## config.mk

```make
export PLATFORM = ihp-sg13g2
export DESIGN_NAME = riscv_mem_arbiter_flat
export DESIGN_NICKNAME = d
export VERILOG_FILES = /design/src/rtl/riscv_mem_arbiter_if.sv /design/src/rtl/riscv_mem_arbiter.sv /design/src/flat_wrapper.sv
export SDC_FILE = /design/constraint.sdc
export NUM_CORES = 1
export LEC_CHECK = 0
export ABC_AREA = 0
export BUFFER_PORTS_ARGS = -buffer_cell sg13g2_buf_2
export CAP_MARGIN = 20
export CORE_UTILIZATION = 25
export DETAILED_ROUTE_END_ITERATION = 10
export HOLD_SLACK_MARGIN = 0.08
export MAX_ROUTING_LAYER = Metal4
export SYNTH_ARGS = -nofsm -noshare
export SYNTH_HDL_FRONTEND = slang
export SYNTH_SLANG_ARGS = --single-unit
```

## constraint.sdc

```tcl
create_clock -name clk -period 1.4 [get_ports clk]
set_clock_uncertainty 0.15 [all_clocks]
set_input_delay 0.14 -clock clk [delete_from_list [all_inputs] [get_ports clk]]
set_output_delay 0.14 -clock clk [all_outputs]
set_load 0.01 [all_outputs]
```

## src/rtl/riscv_mem_arbiter_if.sv

```systemverilog
// Bus bundle between the multicycle core's two requesters, the arbiter and the
// unified memory port. The arbiter uses the slave view; the core/memory side uses master.
interface riscv_mem_arbiter_if;
    // Instruction-fetch requester
    logic        iReq;
    logic [31:0] iAddr;
    logic [31:0] iRdata;
    logic        iValid;
    // Load/store requester
    logic        dRead;
    logic        dWrite;
    logic [31:0] dAddr;
    logic [31:0] dWdata;
    logic [31:0] dRdata;
    logic        dValid;
    // Unified memory port
    logic [31:0] mAddr;
    logic [31:0] mWdata;
    logic        mRead;
    logic        mWrite;
    logic [31:0] mRdata;
    logic        mReady;
    logic        busErr;

    modport slave (
        input  iReq, iAddr, dRead, dWrite, dAddr, dWdata, mRdata, mReady,
        output iRdata, iValid, dRdata, dValid, mAddr, mWdata, mRead, mWrite, busErr
    );

    modport master (
        output iReq, iAddr, dRead, dWrite, dAddr, dWdata, mRdata, mReady,
        input  iRdata, iValid, dRdata, dValid, mAddr, mWdata, mRead, mWrite, busErr
    );
endinterface

```

## src/rtl/riscv_mem_arbiter.sv

```systemverilog
// Round-robin arbiter sharing one variable-latency memory port between fetch and
// load/store, with registered strobes and a watchdog that turns a hung memory into busErr.
module riscv_mem_arbiter #(
    parameter int TIMEOUT_CYCLES = 15
) (
    input logic               clk,
    input logic               rst,
    riscv_mem_arbiter_if.slave bus
);
    typedef enum logic [1:0] {IDLE, IBUSY, DBUSY} state_t;

    localparam logic [7:0] WD_LAST = 8'(TIMEOUT_CYCLES - 1);

    state_t     state, state_d;
    logic       last_grant;
    logic [7:0] wd_cnt;
    logic       d_req, grant_i, grant_d, done, timeout;

    always_ff @(posedge clk) begin
        if (rst) state <= IDLE;
        else     state <= state_d;
    end

    // NOTE: every signal gets a default before the case so no path leaves one unassigned (no latch).
    always_comb begin
        state_d = state;
        d_req   = bus.dRead | bus.dWrite;
        grant_i = 1'b0;
        grant_d = 1'b0;
        done    = 1'b0;
        timeout = 1'b0;
        case (state)
            IDLE: begin
                // The valid cycle still sees the finished request held, so skip it.
                if (!(bus.iValid | bus.dValid)) begin
                    if (bus.iReq && (!d_req || last_grant)) begin
                        grant_i = 1'b1;
                        state_d = IBUSY;
                    end else if (d_req) begin
                        grant_d = 1'b1;
                        state_d = DBUSY;
                    end
                end
            end
            IBUSY, DBUSY: begin
                if (bus.mReady)            done    = 1'b1;
                else if (wd_cnt == WD_LAST) timeout = 1'b1;
                if (done || timeout) state_d = IDLE;
            end
            default: state_d = IDLE;
        endcase
    end

    // NOTE: sequential state uses non-blocking assignments so every register samples pre-edge values.
    always_ff @(posedge clk) begin
        if (rst) begin
            last_grant <= 1'b1;
            wd_cnt     <= 8'd0;
            bus.iRdata <= 32'd0;
            bus.iValid <= 1'b0;
            bus.dRdata <= 32'd0;
            bus.dValid <= 1'b0;
            bus.mAddr  <= 32'd0;
            bus.mWdata <= 32'd0;
            bus.mRead  <= 1'b0;
            bus.mWrite <= 1'b0;
            bus.busErr <= 1'b0;
        end else begin
            bus.iValid <= 1'b0;
            bus.dValid <= 1'b0;

            if (grant_i) begin
                last_grant <= 1'b0;
                wd_cnt     <= 8'd0;
                bus.mAddr  <= bus.iAddr;
                bus.mRead  <= 1'b1;
                bus.mWrite <= 1'b0;
            end
            if (grant_d) begin
                last_grant <= 1'b1;
                wd_cnt     <= 8'd0;
                bus.mAddr  <= bus.dAddr;
                bus.mWdata <= bus.dWdata;
                bus.mRead  <= ~bus.dWrite;
                bus.mWrite <= bus.dWrite;
            end

            if (state != IDLE && !bus.mReady) wd_cnt <= wd_cnt + 8'd1;

            if (done || timeout) begin
                bus.mRead  <= 1'b0;
                bus.mWrite <= 1'b0;
                if (state == IBUSY) bus.iValid <= 1'b1;
                else                bus.dValid <= 1'b1;
            end

            // A store's mRead is low, so its completion leaves dRdata alone.
            if (done) begin
                if (state == IBUSY)  bus.iRdata <= bus.mRdata;
                else if (bus.mRead)  bus.dRdata <= bus.mRdata;
            end

            if (timeout) begin
                bus.busErr <= 1'b1;
                if (state == IBUSY) bus.iRdata <= 32'd0;
                else                bus.dRdata <= 32'd0;
            end
        end
    end
endmodule

```

## src/flat_wrapper.sv

```systemverilog
// flat-port wrapper written by rule: the top's interface ports become plain ports
module riscv_mem_arbiter_flat 
#(
    parameter int TIMEOUT_CYCLES = 15
)
  (clk, rst, bus_iReq, bus_iAddr, bus_dRead, bus_dWrite, bus_dAddr, bus_dWdata, bus_mRdata, bus_mReady, bus_iRdata, bus_iValid, bus_dRdata, bus_dValid, bus_mAddr, bus_mWdata, bus_mRead, bus_mWrite, bus_busErr);
  riscv_mem_arbiter_if bus_i ();
  input logic clk;
  input logic rst;
  input wire logic [$bits(bus_i.iReq)-1:0] bus_iReq;
  input wire logic [$bits(bus_i.iAddr)-1:0] bus_iAddr;
  input wire logic [$bits(bus_i.dRead)-1:0] bus_dRead;
  input wire logic [$bits(bus_i.dWrite)-1:0] bus_dWrite;
  input wire logic [$bits(bus_i.dAddr)-1:0] bus_dAddr;
  input wire logic [$bits(bus_i.dWdata)-1:0] bus_dWdata;
  input wire logic [$bits(bus_i.mRdata)-1:0] bus_mRdata;
  input wire logic [$bits(bus_i.mReady)-1:0] bus_mReady;
  output wire logic [$bits(bus_i.iRdata)-1:0] bus_iRdata;
  output wire logic [$bits(bus_i.iValid)-1:0] bus_iValid;
  output wire logic [$bits(bus_i.dRdata)-1:0] bus_dRdata;
  output wire logic [$bits(bus_i.dValid)-1:0] bus_dValid;
  output wire logic [$bits(bus_i.mAddr)-1:0] bus_mAddr;
  output wire logic [$bits(bus_i.mWdata)-1:0] bus_mWdata;
  output wire logic [$bits(bus_i.mRead)-1:0] bus_mRead;
  output wire logic [$bits(bus_i.mWrite)-1:0] bus_mWrite;
  output wire logic [$bits(bus_i.busErr)-1:0] bus_busErr;
  assign bus_i.iReq = bus_iReq;
  assign bus_i.iAddr = bus_iAddr;
  assign bus_i.dRead = bus_dRead;
  assign bus_i.dWrite = bus_dWrite;
  assign bus_i.dAddr = bus_dAddr;
  assign bus_i.dWdata = bus_dWdata;
  assign bus_i.mRdata = bus_mRdata;
  assign bus_i.mReady = bus_mReady;
  assign bus_iRdata = bus_i.iRdata;
  assign bus_iValid = bus_i.iValid;
  assign bus_dRdata = bus_i.dRdata;
  assign bus_dValid = bus_i.dValid;
  assign bus_mAddr = bus_i.mAddr;
  assign bus_mWdata = bus_i.mWdata;
  assign bus_mRead = bus_i.mRead;
  assign bus_mWrite = bus_i.mWrite;
  assign bus_busErr = bus_i.busErr;
  riscv_mem_arbiter #(.TIMEOUT_CYCLES(TIMEOUT_CYCLES)) u_core (.clk(clk), .rst(rst), .bus(bus_i));
endmodule
```

-- Word level (Yosys, flattened, before mapping)
Cells that the tools add are included.
- register bits: 144
- bits of input ports: 134
- output and inout port bits: 133
- logic and storage cells: 78
- $add $sub $neg: 1
- equal/unequal tests: 6
- muxes and demuxes: 39
- bitwise gates (word level): 4
- reduce and logical (&&, ||, !) cells: 16
- operators with widths (operator ; number):
    32-bit 2-to-1 mux ; 11
    8-bit 2-to-1 mux ; 3
    1-bit 2-to-1 mux ; 20
    8-bit by 1-bit adder with 8-bit output (second input constant) ; 1
    8-bit by 4-bit equality test with 1-bit output (second input constant) ; 1
    2-bit 2-to-1 mux ; 4
    2-bit OR reduction ; 4
    2-bit case mux with 2 select lines ; 1
    2-bit nonzero test ; 2
    1-bit logical OR ; 3
    3-bit by 1-bit inequality test with 1-bit output (second input constant) ; 1
    3-bit AND reduction ; 1
    3-bit nonzero test ; 1
    2-bit by 1-bit equality test with 1-bit output (second input constant) ; 1
    2-bit equality test (second input constant) ; 1
    1-bit logical AND ; 2
    1-bit zero test ; 2
    2-bit zero test ; 1
    2-bit by 1-bit inequality test with 1-bit output (second input constant) ; 1
    2-bit inequality test (second input constant) ; 1
    1-bit NOT ; 2
    1-bit OR ; 2

-- Longest topological paths before layout
Gate-level depths: netlist of run 1.
- depth after elaboration: 10
- mapped depth: 8
- mapped depth without buffers: 4

-- Worst setup path before layout of run 1
Ideal clock, no wire load.
- path type: register -> register
- start point: register u_core.state[1]
- end point: register u_core.bus.mWdata[10] (netlist name)
- arrival time: 0.977 ns
- data required time: 1.122 ns
- path slack: 0.145 ns
- stages on the path, launching flop included: 9
- buffers on the path: 4
- period minus slack after synthesis: 1.255 ns
- cell sequence: dfrbpq_1 -> buf_8 -> nor4_2 -> and3_1 -> buf_8 -> buf_16 -> buf_16 -> nand2_2 -> a21oi_2
- longest elaborated chain between the ends: 2
- RTL lines (what ; RTL line ; source):
    from (decl) ; riscv_mem_arbiter.sv:14 ; state_t state, state_d;
    from (signal assigned) ; riscv_mem_arbiter.sv:21 ; else state <= state_d;
    2-bit zero test ; riscv_mem_arbiter.sv:32 ; case (state)
    1-bit 2-to-1 mux ; riscv_mem_arbiter.sv:32 ;
Every way passes these cells.
A chain may end at the register's enable or synchronous reset.

-- Worst setup path in the final report of run 1
- start point: register u_core.wd_cnt[3]
- end point: register u_core.bus.dRdata[8] (netlist name)
- longest elaborated chain between the ends: 6
- RTL lines (what ; RTL line ; source):
    from (decl) ; riscv_mem_arbiter.sv:16 ; logic [7:0] wd_cnt;
    from (signal assigned) ; riscv_mem_arbiter.sv:88 ; if (state != IDLE && !bus.mReady) wd_cnt <= wd_cnt + 8'd1;
    8-bit by 4-bit equality test with 1-bit output ; riscv_mem_arbiter.sv:47 ; else if (wd_cnt == WD_LAST) timeout = 1'b1;
    1-bit 2-to-1 mux ; riscv_mem_arbiter.sv:47 ;
    1-bit 2-to-1 mux ; riscv_mem_arbiter.sv:46 ; if (bus.mReady) done = 1'b1;
    1-bit 2-to-1 mux (2 in series) ; riscv_mem_arbiter.sv:32 ;
    32-bit 2-to-1 mux ; riscv_mem_arbiter.sv:103 ; if (timeout) begin
Every way passes these cells. The select of a mux whose other input is x is not followed.

==> results of run 1 <==
## layout make-up
type	count	share of cell area, %
clock buffer	49	7.387
inverter	70	1.871
multi-input combinational	469	22.66
sequential	144	34.64
timing repair buffer	513	27.88
clock inverter	16	0.4277
tie	144	5.132
## flip-flops by register name (all words and copies together), names as in the netlist
register,count
u_core.state,2
u_core.bus.mWdata,32
u_core.bus.iRdata,32
u_core.bus.iValid,1
u_core.bus.busErr,1
u_core.wd_cnt,8
u_core.last_grant,1
u_core.bus.mRead,1
u_core.bus.mWrite,1
u_core.bus.mAddr,32
u_core.bus.dValid,1
u_core.bus.dRdata,32
## synthesized netlist by cell type, types with 2 or more instances
cell        n  area share (%)
and3_1      2            0.20
o21ai_1    70             4.9
buf_2      15             1.1
buf_16      3             1.1
a221oi_1   34             3.8
buf_4       5            0.56
buf_8      13             2.4
buf_1      34             1.9
nor4_1      2            0.17
or2_1       2            0.14
nor3_1      7            0.49
nand2b_1    3            0.21
a21oi_1    53             3.7
dfrbpq_1  144              54
nand2_1    87             4.9
nor2_2      3            0.25
xnor2_1     2            0.22
nor2b_1    34             2.4
a21oi_2    20             2.2
nand2_2    20             1.7
nand3_1    38             2.7
and2_1      5            0.35
inv_1      70             2.9
nor2_1     10            0.56
a22oi_1    67             5.6
nand4_1     2            0.17
## routing by layer
metal / track usage (%) / up-vias / part of all wire [%]
Metal1: - / 3881 / -
Metal2: 17.64 / 3495 / 52
Metal3: 11.28 / 256 / 44
Metal4: 0.5442 / 0 / 4.8
Metal5: - / - / 0
## repair_timing
item                       in CTS  in global routing
hold endpoints to repair      138                  0
hold buffers                  133                  0
resized for setup               0                 10
setup buffers                   0                  4
setup endpoints to repair       0                 92
## power by group
group | switching (uW) | total (uW) | internal (uW)
sequential | 184 | 6360 | 6170
clock | 1550 | 4970 | 3420
combinational | 1020 | 1990 | 971
## worst min path at each step
stage               depth (start not counted)  slack, ns                            endpoint                                from
global route                                4       0.13  u_core.bus.mWdata[15]$_SDFFE_PP0P_                      bus_dWdata[15]
finish                                      2       0.15  u_core.bus.mWdata[25]$_SDFFE_PP0P_  u_core.bus.mWdata[25]$_SDFFE_PP0P_
CTS                                         4       0.13  u_core.bus.mWdata[23]$_SDFFE_PP0P_                      bus_dWdata[23]
detailed placement                          2       0.14   u_core.bus.mWdata[2]$_SDFFE_PP0P_   u_core.bus.mWdata[2]$_SDFFE_PP0P_
floorplan                                   2       0.09  u_core.bus.mWdata[10]$_SDFFE_PP0P_                      bus_dWdata[10]
global placement                            2       0.14  u_core.bus.mWdata[25]$_SDFFE_PP0P_  u_core.bus.mWdata[25]$_SDFFE_PP0P_
## cell families after synthesis
family	Yosys count	synth area share (%)
DFF	144	54.47
muxes	1	0.1401
AOI/OAI and AO/OA	245	20.38
xor gates and xnor gates	2	0.2242
buffers and inverters	140	9.877
other	1	0.05604
and+or+nand+nor	221	14.85
## through the flow
| stage | util, % | power (uW) | area, um2 | setup TNS [ns] | instances |
|---|---|---|---|---|---|
| 6_report | 40.22 | 13320 | 20360 | 0 | 1405 |
| 5_1_grt | 40.22 | 13850 | 20360 | -0.004147 | 1405 |
| 4_1_cts | 40.06 | 13390 | 20290 | 0 | 1401 |
| 3_5_place_dp | 32.63 | 8107 | 16520 | 0 | 1203 |
| 3_3_place_gp | 32.63 | 8078 | 16520 | 0 | 1203 |
| 2_1_floorplan | - | 7357 | 13990 | 0 | 897 |
## worst max-delay path, cell delays in order (launching register included)
cell      delay [ns]
dfrbpq_1        0.22
and2_1          0.11
nand4_1         0.16
buf_1           0.11
nor2_2          0.06
buf_8           0.10
buf_1           0.19
o21ai_1         0.11
==> summary.txt, run 1 <==
Cells and area
  • Synth-to-Final Area Change: 57.21%
  • Fin nets: 1525
  • Most frequent cells in the layout: buf_2, dfrbpq_1, tiehi, dlygate4sd3_1, nand2_1
  • Multi-input gate area: 4614 um2
  • Sequential Area: 7054 um2
  • N_diodes: 0
  • Filler cell count: 3028
  • Share of cells above drive strength 1: 28.61%
  • Most common cell after layout, fill and taps aside: buf_2

Placement
  • Hpwl dp: 27520 um
  • Routability cong.: 0.7291
  • IO buf count: 266
  • Place WS: 0.02080 ns

Power
  • Lkg Pwr: 2.064 uW
  • Peak supply drop: 8550 uV
  • PD cells: 654.0 nW/um2

Clocking
  • Clock Latency Late Sink: 0.36 ns
  • CTS Sinks: 144
  • Clock buffer depth: 3
  • CTS clk-pin slew, worst paths: 0.03 ns
  • CTS tree: done
  • Root Buffer: buf_8
  • Total CTS buffers: 49
  • H-Tree Depth: 5

Floorplanning
  • Core area: 50630 um2
  • Die Ht: 262.6 um
  • N_taps: 0
  • Die W: 262.6 um
  • Die Area: 68970 um2
  • Initial core utilization: 25.58%
  • Top Ports: 267
  • # rows: 59

Synthesis
  • Syn_area_per_cell: 17.18 um2
  • Warnings, synthesis: 1
  • Synthesized area: 12950 um2
  • Sequential fraction of the synthesis area: 54.47%
  • Synth Flop Type: dfrbpq_1
  • Post-synthesis register bit count: 144
  • Gate Count Post-Synth: 754
  • Synth cell types: 35

STA
  • Final Hold Viols: 0
  • Worst hold slack: 0.1479 ns
  • Max frequency: 0.7530 GHz
  • Final min period: 1.328 ns
  • Crit share post-route: 94.86%
  • Slew margin rel.: 87.98%
  • Worst slew pin tran: 0.3014 ns
  • Max Transition Viols Final: 0
  • Number of max-fanout violations in the final report: 1
  • Final worst slack: 0.07200 ns
  • Final setup fails: 0

Worst setup path
  • Worst Setup SP: u_core.wd_cnt[3]$_SDFFE_PP0P_
  • CP Capture Type: register
  • Worst endpoint required time: 1.49 ns
  • Setup crit start kind: register
  • Critical Path AT: 1.42 ns
  • Crit Path Max Fanout: 8
  • Critical path type: reg -> reg
  • Reg-to-reg slack, setup: 0.07 ns
  • RR Startpoint: u_core.wd_cnt[3]$_SDFFE_PP0P_
  • Reg-to-reg endpoint: u_core.bus.dRdata[8]$_SDFF_PP0_
  • Worst reg2reg path depth: 7
  • Setup crit end: u_core.bus.dRdata[8]$_SDFF_PP0_

Global route
  • Largest net degree at the start of global routing: 17
  • First-pass GRT wire length: 57310 um
  • Initial antenna violation count: 0
  • GR Util All Layers: 9.943%
  • Gr ovfl total: 0
  • Vias in the first global route: 8059

Detailed routing
  • Drt pass-1 iters: 5
  • Routed via count: 7632
  • DR WL Metal4: 1848 um
  • Routed vias/inst: 5.432
  • Post-route DRC violation count: 0
  • Drt wl/cell: 27.27 um
  • Post-route ant nets: 0
  • Metal3 routed WL: 16700 um
  • 1st-iter DRT viols: 435
  • Drt total wl: 38310 um
  • Wl on Metal2: 19760 um

Run status
  • Status: finished with violations
  • Failing checks: fanout limit

Worst hold path
  • Worst Hold Class: reg -> reg

Flow run
  • Max Cap Viol: 0
No activity file was read; power rests on OpenSTA's default activity.
==> run 2: changes to the inputs <==
Settings changed: ABC_AREA 0 to 1.
==> run 2 against run 1 <==
Net effect: the flow still finishes with violations (fanout limit); worst setup slack got worse by 0.061 ns; fmax is 4.4% lower; hold slack got worse by 0.016 ns; total power is 2.5% lower; critical path type is now in -> reg; critical endpoint is now u_core.last_grant$_SDFFE_PP1P_; largest cell class unchanged; highest routed layer unchanged.
==> summary.txt, run 2 <==
Synthesis
  • Area contributors post-synth: dfrbpq_1, nand2_1, o21ai_1
  • Gate Count Post-Synth: 924 (+23%)
  • Cell taking the most area after synthesis: dfrbpq_1
  • Warnings, synthesis: 1 (unchanged)
  • Top cells by instance count after synthesis: nand2_1, dfrbpq_1, o21ai_1, a21oi_1, inv_1
  • Synth Flop Type: dfrbpq_1
  • Post-synthesis register bit count: 144 (unchanged)
  • Synth cell types: 22 (-37%)
  • Syn_area_per_cell: 15.42 um2 (-10%)
  • Synthesized area: 14250 um2 (+10%)
  • Post-synth top area share: 49.50% (-5.0 points)
  • Sequential fraction of the synthesis area: 49.50% (-5.0 points)
  • Top-count cell post-synth: nand2_1

Detailed routing
  • Post-route ant nets: 0 (unchanged)
  • Post-route DRC violation count: 0 (unchanged)
  • Drt total wl: 40080 um (+4.6%)
  • 1st-iter DRT viols: 413 (-5.1%)
  • Drt pass-1 iters: 5 (unchanged)
  • Routed via count: 8014 (+5.0%)
  • Drt wl/cell: 25.14 um (-7.8%)
  • Routed vias/inst: 5.028 (-7.4%)

Floorplanning
  • Top Ports: 267 (unchanged)
  • # rows: 62 (+5.1%)
  • Die Ht: 273.8 um (+4.2%)
  • Core area: 55800 um2 (+10%)
  • N_taps: 0 (unchanged)
  • Die Area: 74950 um2 (+8.7%)
  • Die W: 273.8 um (+4.2%)
  • Initial core utilization: 25.54% (-0.038 points)

Clocking
  • CTS clk-pin slew, worst paths: 0.03 ns (about the same)
  • CTS Sinks: 144 (unchanged)
  • Clock buffer depth: 3 (unchanged)
  • Root Buffer: buf_8
  • H-Tree Depth: 5 (unchanged)
  • CTS tree: done
  • Clock Latency Late Sink: 0.37 ns (about the same)
  • Total CTS buffers: 49 (unchanged)

Power
  • Lkg Pwr: 2.286 uW (+11%)
  • Peak supply drop: 18290 uV (+110%)
  • PD cells: 595.1 nW/um2 (-9.0%)

Worst setup path
  • Critical Path AT: 1.49 ns (+0.07 ns)
  • Crit Path Max Fanout: 2 (-6)
  • CP Capture Type: register
  • Critical path type: in -> reg
  • Setup crit start kind: primary input
  • Worst endpoint required time: 1.50 ns (about the same)

Worst hold path
  • Worst Hold Class: reg -> reg

Placement
  • Placed insts: 1393 (+16%)
  • IO buf count: 266 (unchanged)
  • Place WS: -0.02205 ns (-0.04285 ns)
  • Hpwl dp: 28980 um (+5.3%)
  • Routability cong.: 0.7421 (+1.8%)

Flow run
  • Max Cap Viol: 0 (unchanged)

STA
  • RSZ-0062 raised after global routing: false
  • Final worst slack: 0.01088 ns (-0.06112 ns)
  • Slew margin rel.: 90.48% (+2.5 points)
  • Crit share post-route: 99.22% (+4.4 points)
  • Max Transition Viols Final: 0 (unchanged)
  • Max frequency: 0.7199 GHz (-4.4%)
  • Worst slew pin tran: 0.2387 ns (-0.06270 ns)
  • Number of max-fanout violations in the final report: 1 (unchanged)
  • Final min period: 1.389 ns (+0.06112 ns)
  • Final setup fails: 0 (unchanged)
  • Final Hold Viols: 0 (unchanged)
  • Final TNS setup: 0 ns (unchanged)

Run status
  • Status: finished with violations
  • Failing checks: fanout limit

Cells and area
  • Most frequent cells in the layout: buf_2, nand2_1, tiehi, dfrbpq_1, dlygate4sd3_1
  • Most common cell after layout, fill and taps aside: buf_2
  • Filler cell count: 3488 (+15%)
  • Share of cells above drive strength 1: 32.69% (+4.1 points)
  • Fin nets: 1714 (+12%)
  • Post-route insts no fill: 1594 (+13%)
  • Final core utilization: 39.11% (-1.1 points)
  • N_diodes: 0 (unchanged)
  • Synth-to-Final Area Change: 53.10%

Global route
  • Gr ovfl total: 0 (unchanged)
  • Largest net degree at the start of global routing: 17 (unchanged)
  • Initial antenna violation count: 0 (unchanged)
  • Vias in the first global route: 8371 (+3.9%)
  • GR Util All Layers: 9.553% (-0.39 points)
  • First-pass GRT wire length: 60690 um (+5.9%)
-- run 2: kinds of logic (layout without fill, tap and decap cells) --
| group | count (synthesis) | after routing | synth area share, % |
|---|---|---|---|
| and+or+nand+nor | 352 | 352 | 20.29 |
| DFF | 144 | 144 | 49.50 |
| AOI/OAI and AO/OA | 272 | 272 | 19.61 |
| other | 1 | 144 | 0.05092 |
| buffers and inverters | 155 | 682 | 10.55 |
-- run 2: worst paths after layout --
check | cells past startpoint | to | slack, ns | from
setup reg to reg | 10 | u_core.bus.dRdata[29]$_SDFF_PP0_ | 0.08 | u_core.state[1]$_SDFFE_PP0P_
hold / removal | 2 | u_core.bus.mWdata[7]$_SDFFE_PP0P_ | 0.13 | u_core.bus.mWdata[7]$_SDFFE_PP0P_
hold reg to reg | 2 | u_core.bus.mWdata[7]$_SDFFE_PP0P_ | 0.13 | u_core.bus.mWdata[7]$_SDFFE_PP0P_
setup / recovery | 11 | u_core.last_grant$_SDFFE_PP1P_ | 0.01 | bus_dRead
-- run 2: cell type report --
class	instances	area (um2)	share of cell area, %
Multi-Input combinational cell	624	5694	26.09
Inverter	87	526.2	2.411
Sequential cell	144	7058	32.35
Clock inverter	16	87.09	0.3991
Timing Repair Buffer	530	5906	27.07
Clock buffer	49	1504	6.893
Tie cell	144	1045	4.790
-- run 2: what timing repair did --
| action | CTS | global route |
|---|---|---|
| resized for setup | 0 | 22 |
| setup buffers | 0 | 2 |
| hold endpoints to repair | 142 | 0 |
| hold buffers | 134 | 0 |
| endpoints found under the setup margin | 0 | 89 |
-- run 2: worst max-delay path, stage by stage --
cell and delay [ns]:
dlygate4sd3_1 0.36, buf_2 0.08, inv_1 0.04, nand2_2 0.05, nand2_1 0.06, nand2_2 0.04
nand4_1 0.11, buf_1 0.10, buf_1 0.07, dlygate4sd3_1 0.39, nand3_1 0.05
-- run 2: per-layer routing --
layer	part of all wire [%]	global-route usage, %	vias up	wire length [um]
Metal1	-	-	4286	-
Metal2	50	16.17	3576	20090
Metal3	47	11.65	152	19030
Metal5	0	-	-	0
Metal4	2.4	0.2778	0	956
-- run 2: metrics by stage --
step / hold WS, ns / cell area (um2) / power [uW]
floorplan: 0.1145 / 15290 / 7048
finish: 0.1321 / 21820 / 12990
global route: 0.1461 / 21820 / 13500
global placement: 0.1238 / 17970 / 7652
detailed placement: 0.1266 / 17970 / 7673
CTS: 0.1356 / 21750 / 13020
-- run 2: power breakdown --
part | switching [uW] | total (uW) | internal [uW]
sequential | 140 | 6170 | 6030
clock | 1640 | 5060 | 3420
combinational | 916 | 1750 | 837
